File: src/rtl/mem4x4_arbiter.sv
// rtl/mem4x4_arbiter.sv - two-requester round-robin arbiter/sequencer for a 4x4 scratch memory
// Optional build macro: MEMARB_STATS_EN adds saturating per-requester completion counters cnt0/cnt1.
module mem4x4_arbiter #(
  parameter int AW = 2,
  parameter int DW = 4
) (
  input  logic          clk,
  input  logic          rst_n,
  input  logic          req0,
  input  logic          we0,
  input  logic [AW-1:0] addr0,
  input  logic [DW-1:0] wdata0,
  output logic          ack0,
  output logic [DW-1:0] rdata0,
  input  logic          req1,
  input  logic          we1,
  input  logic [AW-1:0] addr1,
  input  logic [DW-1:0] wdata1,
  output logic          ack1,
  output logic [DW-1:0] rdata1,
  output logic          mem_en,
  output logic          mem_we,
  output logic [AW-1:0] mem_addr,
  output logic [DW-1:0] mem_din,
  input  logic [DW-1:0] mem_dout,
  output logic          busy
`ifdef MEMARB_STATS_EN
  ,
  output logic [7:0]    cnt0,
  output logic [7:0]    cnt1
`endif
);

  typedef enum logic [1:0] {
    S_IDLE    = 2'd0,
    S_ISSUE   = 2'd1,
    S_CAPTURE = 2'd2,
    S_DONE    = 2'd3
  } state_t;

  state_t        state_q, state_d;
  logic          prio_q, prio_d;
  logic          owner_q, owner_d;
  logic          is_write_q, is_write_d;
  logic          ack0_q, ack0_d;
  logic          ack1_q, ack1_d;
  logic [DW-1:0] rdata0_q, rdata0_d;
  logic [DW-1:0] rdata1_q, rdata1_d;
  logic          mem_en_q, mem_en_d;
  logic          mem_we_q, mem_we_d;
  logic [AW-1:0] mem_addr_q, mem_addr_d;
  logic [DW-1:0] mem_din_q, mem_din_d;
  logic          grant1;
`ifdef MEMARB_STATS_EN
  logic [7:0]    cnt0_q, cnt0_d;
  logic [7:0]    cnt1_q, cnt1_d;
`endif

  // State register: everything clears immediately on reset, dropping any in-flight transaction.
  always_ff @(posedge clk or negedge rst_n) begin
    if (!rst_n) begin
      state_q    <= S_IDLE;
      prio_q     <= 1'b0;
      owner_q    <= 1'b0;
      is_write_q <= 1'b0;
      ack0_q     <= 1'b0;
      ack1_q     <= 1'b0;
      rdata0_q   <= '0;
      rdata1_q   <= '0;
      mem_en_q   <= 1'b0;
      mem_we_q   <= 1'b0;
      mem_addr_q <= '0;
      mem_din_q  <= '0;
`ifdef MEMARB_STATS_EN
      cnt0_q     <= 8'd0;
      cnt1_q     <= 8'd0;
`endif
    end else begin
      state_q    <= state_d;
      prio_q     <= prio_d;
      owner_q    <= owner_d;
      is_write_q <= is_write_d;
      ack0_q     <= ack0_d;
      ack1_q     <= ack1_d;
      rdata0_q   <= rdata0_d;
      rdata1_q   <= rdata1_d;
      mem_en_q   <= mem_en_d;
      mem_we_q   <= mem_we_d;
      mem_addr_q <= mem_addr_d;
      mem_din_q  <= mem_din_d;
`ifdef MEMARB_STATS_EN
      cnt0_q     <= cnt0_d;
      cnt1_q     <= cnt1_d;
`endif
    end
  end

  // Next-state logic: arbitrate in IDLE, then walk the access through issue/capture/done.
  always_comb begin
    state_d    = state_q;
    prio_d     = prio_q;
    owner_d    = owner_q;
    is_write_d = is_write_q;
    ack0_d     = ack0_q;
    ack1_d     = ack1_q;
    rdata0_d   = rdata0_q;
    rdata1_d   = rdata1_q;
    mem_en_d   = mem_en_q;
    mem_we_d   = mem_we_q;
    mem_addr_d = mem_addr_q;
    mem_din_d  = mem_din_q;
    grant1     = 1'b0;
`ifdef MEMARB_STATS_EN
    cnt0_d     = cnt0_q;
    cnt1_d     = cnt1_q;
`endif
    case (state_q)
      S_IDLE: begin
        if (req0 || req1) begin
          // Under contention the priority bit picks; otherwise the lone requester wins.
          grant1     = (req0 && req1) ? prio_q : req1;
          owner_d    = grant1;
          is_write_d = grant1 ? we1 : we0;
          mem_en_d   = 1'b1;
          mem_we_d   = grant1 ? we1 : we0;
          mem_addr_d = grant1 ? addr1 : addr0;
          mem_din_d  = grant1 ? wdata1 : wdata0;
          state_d    = S_ISSUE;
        end
      end
      S_ISSUE: begin
        // The access happens at this edge; address and data stay put afterwards.
        mem_en_d = 1'b0;
        mem_we_d = 1'b0;
        if (is_write_q) begin
          if (owner_q) ack1_d = 1'b1;
          else         ack0_d = 1'b1;
          state_d = S_DONE;
        end else begin
          state_d = S_CAPTURE;
        end
      end
      S_CAPTURE: begin
        if (owner_q) begin
          rdata1_d = mem_dout;
          ack1_d   = 1'b1;
        end else begin
          rdata0_d = mem_dout;
          ack0_d   = 1'b1;
        end
        state_d = S_DONE;
      end
      S_DONE: begin
        // Priority always moves to the non-owner, even when it was not competing.
        ack0_d  = 1'b0;
        ack1_d  = 1'b0;
        prio_d  = ~owner_q;
`ifdef MEMARB_STATS_EN
        if (owner_q) begin
          if (cnt1_q != 8'hFF) cnt1_d = cnt1_q + 8'd1;
        end else begin
          if (cnt0_q != 8'hFF) cnt0_d = cnt0_q + 8'd1;
        end
`endif
        state_d = S_IDLE;
      end
      default: state_d = S_IDLE;
    endcase
  end

  assign ack0     = ack0_q;
  assign ack1     = ack1_q;
  assign rdata0   = rdata0_q;
  assign rdata1   = rdata1_q;
  assign mem_en   = mem_en_q;
  assign mem_we   = mem_we_q;
  assign mem_addr = mem_addr_q;
  assign mem_din  = mem_din_q;
  assign busy     = (state_q != S_IDLE);
`ifdef MEMARB_STATS_EN
  assign cnt0     = cnt0_q;
  assign cnt1     = cnt1_q;
`endif

endmodule
File: config.mk
export PLATFORM = ihp-sg13g2
export DESIGN_NAME = mem4x4_arbiter
export DESIGN_NICKNAME = d
export VERILOG_FILES = /design/src/rtl/mem4x4_arbiter.sv
export SDC_FILE = /design/constraint.sdc
export NUM_CORES = 1
export LEC_CHECK = 0
export BUFFER_PORTS_ARGS = -buffer_cell sg13g2_buf_2
export CAP_MARGIN = 20
export CORE_MARGIN = 24
export CORE_UTILIZATION = 40
export CTS_CLUSTER_DIAMETER = 30
export DETAILED_ROUTE_END_ITERATION = 12
export HOLD_SLACK_MARGIN = 0.12
export MAX_ROUTING_LAYER = Metal4
export PLACE_DENSITY_LB_ADDON = 0.25
export SLEW_MARGIN = 20
export SYNTH_ARGS = -nofsm -noshare
export SYNTH_HDL_FRONTEND = slang
export SYNTH_SLANG_ARGS = --single-unit
File: constraint.sdc
create_clock -name clk -period 1 [get_ports clk]
set_input_delay 0.2 -clock clk [delete_from_list [all_inputs] [get_ports clk]]
set_output_delay 0.2 -clock clk [all_outputs]
set_load 0.02 [all_outputs]
==> flow_metrics.tcl, run 1 <==
set metrics [dict create \
    post_drt_wl_per_cell_um 28.1 \
    synthTopCellsByArea "dfrbpq_1 61%, mux2_1 19%, o21ai_1 2.9%" \
    clockBufferDepth 2 \
    ys_warn_count 1 \
    grt-ovfl-total 0 \
    syn_avg_cell_area_um2 23.3 \
    grt_antenna_before_repair 0 \
    grt_setup_unrepaired "no" \
    die_area_um2 13500 \
    antenna_left 0 \
    metal2_length_mm 1.90 \
    dr.pass1.iters 4 \
    synth-xor-area-share_pct 0.780 \
    start_kind "register" \
    critPathSlowestCell "dfrbpq_2" \
    synth.distinct_cells 19 \
    num_rows 17 \
    muxShareOfSynthArea_pct 19.5 \
    fin_area_um2 2280 \
    worst_pin_slew_ns 0.238 \
    die_h_um 116 \
    grt_pass1_vias 840 \
    critical_path_class "register to output port" \
    synth_top_area_share_pct 60.5 \
    placed_area_um2 2230 \
    numCtsBuffers 5 \
    io_buffer_count 40 \
    clkSinkCount 23 \
    path_delay_family "flip-flops" \
    fin_crit_sh_pct 87.6 \
    dp_hpwl_mm 3.06 \
    die_x_um 116 \
    grt_max_degree 9 \
    drtIter0Drc 72 \
    nWellTaps 0 \
    setup_tns_ns 0 \
    ir_drop_v 0.0101 \
    fanout_violations 0 \
    via_per_inst 5.49 \
    yosysTopAreaCell "dfrbpq_1" \
    power_leakage_nw 142 \
    hp-class "primary input to async pin" \
    design.core.area_um2 4380 \
    syn-num-nets 102 \
    synth.cell_area_um2 1860 \
    routed_wl_mm 3.71 \
    final.min_clock_period_ns 0.876 \
    max_stage_delay_ns 0.24 \
    synthToLayoutAreaGrowth_pct 22.5 \
    clock_latency_ns 0.20 \
    dp_slack_ns 0.0966 \
    nNetsFinal 155 \
    drv_slew 0 \
    vias 725 \
    final_core_util_pct 52.1 \
    n_antenna_cell 0 \
    ys_seq_area_share_pct 60.5 \
    critical_path_arrival_ns 0.68 \
    finalClockSkew_ns 0.00509 \
    gr-usage-all-layers_pct 5.59 \
    cts_max_level 2 \
    fillers 262 \
    crit_fanout 7 \
    drive_gt1_share_pct 37.9 \
    endpoint_kind "output port" \
    ctsHoldBuffers 0 \
    synth_compound_area_share_pct 5.65 \
    hold_violations 0 \
    slew_headroom_pct 90.5 \
    critPathBufInv 2 \
    ioPinCount 41 \
    powerDensity_nw_per_um2 1560 \
    clock.fmax_mhz 1140 \
    initial_core_util_pct 42.5 \
    gp_routability_congestion 0.644 \
    required_ns 0.80 \
    postSynthCellCount 80 \
    ys_ff_latch 23 \
    maxCapViolations 0 \
    status "finished clean" \
    drc 0 \
    cts_tree "done" \
    wl_metal3_mm 1.79 \
    grt_pass1_wl_mm 5.82 \
    cts_root_buffer "buf_2" \
    cp_cell_sequence "nor2_2, inv_1, buf_2" \
    finalSetupViolCount 0 \
    path_clk_slew_ns 0.07 \
    yosys.area_share.simple_pct 9.06 \
    wl_metal4_um 18 \
    setup_slack_ns 0.124 \
    synth_comb_area_leader "multiplexers" \
]
==> cells by family after synthesis <==
kind of cell              Yosys count
and+or+nand+nor                    18
DFF                                23
AOI/OAI and AO/OA                  11
muxes                              20
buffers and inverters               7
xor gates and xnor gates            1
==> timing repair <==
| item | CTS | global route |
|---|---|---|
| endpoints found under the hold margin | 0 | 0 |
| resized for setup | 0 | 1 |
| setup buffers | 0 | 0 |
| setup endpoints to repair | 0 | 1 |
==> routing by layer <==
metal,part of all wire [%],vias up,GRT usage (%)
Metal5,0,-,-
Metal4,0.49,0,0
Metal3,48,2,6.99
Metal2,51,325,9.33
Metal1,-,398,-
==> worst register-to-register path, delay by kind of cell (launching register included) <==
kind	cells	stage delay, ns
buffers and inverters	1	0.09
DFF	1	0.24
muxes	1	0.21
and+or+nand+nor	1	0.20
==> cell usage after synthesis (all sizes together) <==
cell type and number:
mux2 20, nand3b 1, nor2 4, a21oi 2, inv 4, buf 3, nand2 6, dfrbpq 23
nor3 2, o21ai 6, xor2 1, nand2b 3, and2 2, a22oi 3
==> registers in the layout (all words and copies together), names as in the netlist <==
register / cells
mem_din: 4
rdata0: 4
rdata1: 4
mem_addr: 2
state_q: 2
ack0: 1
ack1: 1
is_write_q: 1
mem_en: 1
mem_we: 1
owner_q: 1
prio_q: 1
==> placed cells by master, fill, tap and decap left out <==
| cell type | netlist | layout |
|---|---|---|
| o21ai_1 | 6 | 6 |
| a21oi_1 | 2 | 2 |
| inv_1 | 4 | 5 |
| nand2_1 | 5 | 5 |
| nand2b_1 | 2 | 2 |
| xor2_1 | 1 | 1 |
| and2_1 | 2 | 2 |
| dfrbpq_2 | 0 | 1 |
| mux2_1 | 20 | 20 |
| nor2_1 | 3 | 3 |
| nor2_2 | 1 | 1 |
| dfrbpq_1 | 23 | 22 |
| nand3b_1 | 1 | 1 |
| nand2_2 | 1 | 1 |
| nand2b_2 | 1 | 1 |
| buf_1 | 0 | 9 |
| a22oi_1 | 3 | 3 |
| nor3_1 | 1 | 1 |
| buf_2 | 0 | 45 |
| nor3_2 | 1 | 1 |
==> final cells by class <==
type | count | area (um^2) | share of cell area [%]
Multi-Input combinational cell | 50 | 651 | 28.6
Timing Repair Buffer | 49 | 428 | 18.8
Clock buffer | 5 | 45.4 | 1.99
Sequential cell | 23 | 1130 | 49.5
Clock inverter | 1 | 5.44 | 0.239
Inverter | 4 | 21.8 | 0.955
==> where the power goes <==
part / total (mW) / internal, mW / switching, mW
Combinational: 1.20 / 0.600 / 0.596
Clock: 0.290 / 0.103 / 0.187
Sequential: 2.06 / 1.88 / 0.188
Total: 3.55 / 2.58 / 0.970
==> stage by stage <==
stage / hold WS, ns / std cells / total power [mW]
floorplan: 0.260 / 80 / 2.90
global placement: 0.283 / 126 / 3.29
detailed placement: 0.277 / 126 / 3.30
CTS: 0.173 / 132 / 3.59
global route: 0.149 / 132 / 3.76
finish: 0.182 / 132 / 3.55
==> final timing paths <==
| kind | slack (ns) | start | cells after the start | to |
|---|---|---|---|---|
| max | 0.12 | state_q[0] | 3 | busy |
| min | 0.18 | rst_n | 1 | mem_din[0] |
| max reg2reg | 0.14 | state_q[1] | 3 | rdata0[2] |
| min reg2reg | 0.30 | prio_q | 2 | prio_q |
| max in group asynchronous | 0.52 | rst_n | 2 | rdata1[0] |
| min in group clk | 0.19 | mem_dout[1] | 2 | rdata0[1] |
(Power assumes the default switching activity.)
==> run 2: changes to the inputs <==
--- a/config.mk
+++ b/config.mk
@@ -7,7 +7,7 @@
 export LEC_CHECK = 0
 export BUFFER_PORTS_ARGS = -buffer_cell sg13g2_buf_2
 export CAP_MARGIN = 20
-export CORE_MARGIN = 24
+export CORE_MARGIN = 18
 export CORE_UTILIZATION = 40
 export CTS_CLUSTER_DIAMETER = 30
 export DETAILED_ROUTE_END_ITERATION = 12
==> run 2 against run 1 <==
Net effect:
- largest cell class unchanged
- cell area fell by 0.24%
- clock power fell by 3%
- via count fell by 2.1%
- sequential power barely moved
- non-clock buffer count fell by 3
- first-iteration DRC count fell by 72%
- flip-flop and latch count did not move
- fmax rose by 1.8%
- cell count fell by 2.3%
- utilization rose by 0.24 points
- count of clock-buffer cells in the layout did not move
==> flow_metrics.tcl, run 2 (synthesized netlist as in run 1, its figures left out) <==
set metrics [dict create \
    path_clk_slew_ns 0.07 \
    antenna_left 0 \
    routed_wl_mm 3.23 \
    ctsHoldBuffers 0 \
    synthToLayoutAreaGrowth_pct 22.2 \
    layout_common_cells "46 x buf_2, 23 x dfrbpq_1, 20 x mux2_1" \
    rr_worst_depth 4 \
    holdWs_ns 0.200 \
    reg2reg_slack_ns 0.15 \
    cp-startpoint "state_q[1]" \
    drv_slew 0 \
    finalSetupViolCount 0 \
    drtIter0Drc 20 \
    hp-class "primary input to register" \
    initial_core_util_pct 42.8 \
    p_total_mw 3.53 \
    nNetsFinal 152 \
    drive_gt1_share_pct 39.5 \
    cts_setup_buffers 0 \
    finalClockSkew_ns 0.00684 \
    cts_max_level 2 \
    clock.fmax_mhz 1160 \
    hold_violations 0 \
    ir_drop_v 0.0101 \
    die_area_um2 10900 \
    crit_fanout 4 \
    die_x_um 104 \
    status "finished clean" \
    cts_root_buffer "buf_2" \
    worst_pin_slew_ns 0.223 \
    r2r_end "ack0" \
    powerDensity_nw_per_um2 1550 \
    dp_hpwl_mm 2.66 \
    post_cts_resized 0 \
    grt_pass1_wl_mm 5.36 \
    vias 710 \
    die_h_um 104 \
    grt_setup_unrepaired "no" \
    fin_crit_sh_pct 86.1 \
    grt_pass1_vias 879 \
    ioPinCount 41 \
    final_common_cell "buf_2" \
    num_rows 17 \
    cts_tree "done" \
    maxCapViolations 0 \
    io_buffer_count 40 \
    via_per_inst 5.50 \
    rr_startpoint "state_q[0]" \
    grt_antenna_before_repair 0 \
    critical_path_arrival_ns 0.66 \
    critical_path_class "register to output port" \
    gp_routability_congestion 0.666 \
    endpoint_kind "output port" \
    start_kind "register" \
    grt_max_degree 9 \
    slew_headroom_pct 91.1 \
    post_drt_wl_per_cell_um 25.0 \
    drc 0 \
    dr.pass1.iters 4 \
    grt-ovfl-total 0 \
    design.core.area_um2 4350 \
    nWellTaps 0 \
    setup_tns_ns 0 \
    crit_end "busy" \
    power_leakage_nw 143 \
    fanout_violations 0 \
    required_ns 0.80 \
    gr-usage-all-layers_pct 6.46 \
    clock_latency_ns 0.19 \
    clockBufferDepth 2 \
    n_antenna_cell 0 \
    numCtsBuffers 5 \
    final.min_clock_period_ns 0.861 \
    clkSinkCount 23 \
]
-- run 2: cell count changes in the layout (fill, tap and decap cells not counted) --
| cell | change |
|---|---|
| buf_8 | +1 |
| dfrbpq_2 | -1 |
| buf_1 | -5 |
| buf_2 | +1 |
| dfrbpq_1 | +1 |
-- run 2: per-layer routing --
metal / vias to the layer above / GRT usage [%] / wire (um)
Metal5: - / - / 0
Metal4: 0 / 0 / 7
Metal3: 2 / 8.45 / 1640
Metal2: 315 / 10.2 / 1590
Metal1: 393 / - / -
-- run 2: critical path, cell delays in order (launching register included) --
cell	delay, ns
dfrbpq_1	0.22
nor2_2	0.09
inv_1	0.06
buf_2	0.10
-- run 2: stage by stage --
stage	instance area [um^2]	std cells	setup slack, ns	utilization [%]
2_1_floorplan	1860	80	0.219	-
3_3_place_gp	2220	123	0.105	51.1
3_5_place_dp	2220	123	0.0868	51.1
4_1_cts	2280	129	0.125	52.3
5_1_grt	2280	129	0.0407	52.3
6_report	2280	129	0.139	52.3
-- run 2: worst min path at each step --
stage	start	endpoint	slack, ns	cells after the start
floorplan	prio_q	prio_q	0.26	2
CTS	mem_dout[0]	rdata1[0]	0.19	2
global placement	prio_q	prio_q	0.28	2
global route	mem_dout[0]	rdata1[0]	0.18	2
detailed placement	prio_q	prio_q	0.28	2
finish	mem_dout[0]	rdata1[0]	0.20	2
-- run 2: layout make-up --
cell class                      count  area, um^2
Clock buffer                        5        45.4
Clock inverter                      1        5.44
Fill cell                         249        2070
Inverter                            4        21.8
Multi-Input combinational cell     50         651
Sequential cell                    23        1130
Timing Repair Buffer               46         425
-- run 2: report_power, final --
| part | internal, mW | total, mW | switching (mW) |
|---|---|---|---|
| clock | 0.103 | 0.281 | 0.178 |
| sequential | 1.87 | 2.04 | 0.169 |
| combinational | 0.617 | 1.21 | 0.592 |
| total | 2.59 | 3.53 | 0.940 |
==> run 3: changes to the inputs <==
--- a/config.mk
+++ b/config.mk
@@ -5,12 +5,11 @@
 export SDC_FILE = /design/constraint.sdc
 export NUM_CORES = 1
 export LEC_CHECK = 0
-export BUFFER_PORTS_ARGS = -buffer_cell sg13g2_buf_2
 export CAP_MARGIN = 20
 export CORE_MARGIN = 18
 export CORE_UTILIZATION = 40
-export CTS_CLUSTER_DIAMETER = 30
 export DETAILED_ROUTE_END_ITERATION = 12
+export DONT_BUFFER_PORTS = 1
 export HOLD_SLACK_MARGIN = 0.12
 export MAX_ROUTING_LAYER = Metal4
 export PLACE_DENSITY_LB_ADDON = 0.25
==> run 3 against run 2 <==
Net effect:
- die area did not move
- via count fell by 17%
- first-iteration DRC count rose by 30%
- fmax barely moved
- utilization fell by 7.2 points
- largest cell class unchanged
==> flow_metrics.tcl, run 3 (synthesized netlist as in run 1, its figures left out) <==
set metrics [dict create \
    drtIter0Drc 26 \
    die_x_um 104 \
    nNetsFinal 115 \
    drive_gt1_share_pct 10.9 \
    dp_slack_ns 0.146 \
    final_core_util_pct 45.1 \
    clock.fmax_mhz 1160 \
    max_stage_delay_ns 0.23 \
    highest_layer "Metal4" \
    worst_pin_slew_ns 0.252 \
    rr_worst_depth 3 \
    finalClockSkew_ns 0.00482 \
    die_h_um 104 \
    fin_crit_sh_pct 86.1 \
    maxCapViolations 0 \
    cts_tree "done" \
    start_kind "register" \
    holdWs_ns 0.0938 \
    final_common_cell "dfrbpq_1" \
    io_buffer_count 0 \
    via_per_inst 6.40 \
    hp-class "primary input to async pin" \
    endpoint_kind "register" \
    design.core.area_um2 4350 \
    final.min_clock_period_ns 0.861 \
    hold_violations 0 \
    num_rows 17 \
    cts_root_buffer "buf_2" \
    clockBufferDepth 2 \
    grt_antenna_before_repair 0 \
    ioPinCount 41 \
    ir_drop_v 0.00502 \
    post_cts_resized 0 \
    fanout_violations 0 \
    gp_routability_congestion 0.679 \
    slew_headroom_pct 90.0 \
    crit_fanout 4 \
    clock_latency_ns 0.20 \
    cts_setup_buffers 0 \
    ctsHoldBuffers 2 \
    metal2_length_mm 1.59 \
    n_antenna_cell 0 \
    die_area_um2 10900 \
    critical_path_arrival_ns 0.95 \
    gr-usage-all-layers_pct 6.04 \
    dr.pass1.iters 4 \
    wl_metal4_um 7 \
    grt_setup_unrepaired "no" \
    antenna_left 0 \
    vias 589 \
    initial_core_util_pct 42.8 \
    finalSetupViolCount 0 \
    nWellTaps 0 \
    grt_max_degree 24 \
    setup_tns_ns 0 \
    critical_path_class "register to register" \
    cts_max_level 2 \
    layout_common_cells "23 x dfrbpq_1, 20 x mux2_1, 6 x o21ai_1, 6 x buf_2" \
    grt_pass1_wl_mm 4.80 \
    setup_slack_ns 0.139 \
    post_drt_wl_per_cell_um 34.3 \
    routed_wl_mm 3.15 \
    status "finished clean" \
    dp_hpwl_mm 2.39 \
    p_total_mw 3.27 \
    drv_slew 0 \
    cp_cell_sequence "inv_1, nor3_2, mux2_1" \
    clkSinkCount 23 \
    grt-ovfl-total 0 \
    path_clk_slew_ns 0.07 \
    drc 0 \
    critPathSlowestCell "dfrbpq_1" \
    wl_metal3_mm 1.56 \
    grt_pass1_vias 674 \
    synthToLayoutAreaGrowth_pct 5.46 \
    numCtsBuffers 5 \
    power_leakage_nw 160 \
    required_ns 1.09 \
    powerDensity_nw_per_um2 1670 \
]
run 3: cell count changes in the layout (fill, tap and decap cells not counted):
cell           before  now
dlygate4sd3_1       0    5
buf_1               4    3
buf_8               1    0
buf_2              46    6
run 3: metal layers:
metal	vias to the layer above	global-route usage [%]
Metal1	319	-
Metal2	268	10.2
Metal3	2	7.40
Metal4	0	0
Metal5	-	-
run 3: final timing paths:
check                            from          to  slack, ns
max                        state_q[1]   rdata0[0]       0.14
min                             rst_n  is_write_q       0.09
max reg2reg                state_q[1]   rdata0[0]       0.14
min reg2reg                    prio_q      prio_q       0.30
max in group asynchronous       rst_n  state_q[1]       0.88
min in group clk                 req1  state_q[0]       0.18
run 3: where the power goes:
group          switching, mW  total, mW  internal, mW
registers              0.420       2.30          1.88
logic                  0.283      0.685         0.402
clock network          0.187      0.290         0.103
total                  0.889       3.27          2.38
run 3: final cells by class:
type | instances | area (um^2)
fillers | 252 | 2390
flip-flops and latches | 23 | 1130
multi-input cells | 50 | 651
repair buffers | 9 | 112
clock buffers | 5 | 45.4
inverters | 4 | 21.8
clock inverters | 1 | 5.44
run 3: per-stage QoR:
step | cell area (um^2) | cells
4_1_cts | 1910 | 89
5_1_grt | 1960 | 92
2_1_floorplan | 1860 | 80
3_3_place_gp | 1830 | 81
6_report | 1960 | 92
3_5_place_dp | 1830 | 81
run 3: critical path, delay by kind of cell (launching register included):
kind,cells,cell delay (ns)
buffers and inverters,1,0.09
flip-flops,1,0.23
multiplexers,1,0.21
AND/OR/NAND/NOR,1,0.22
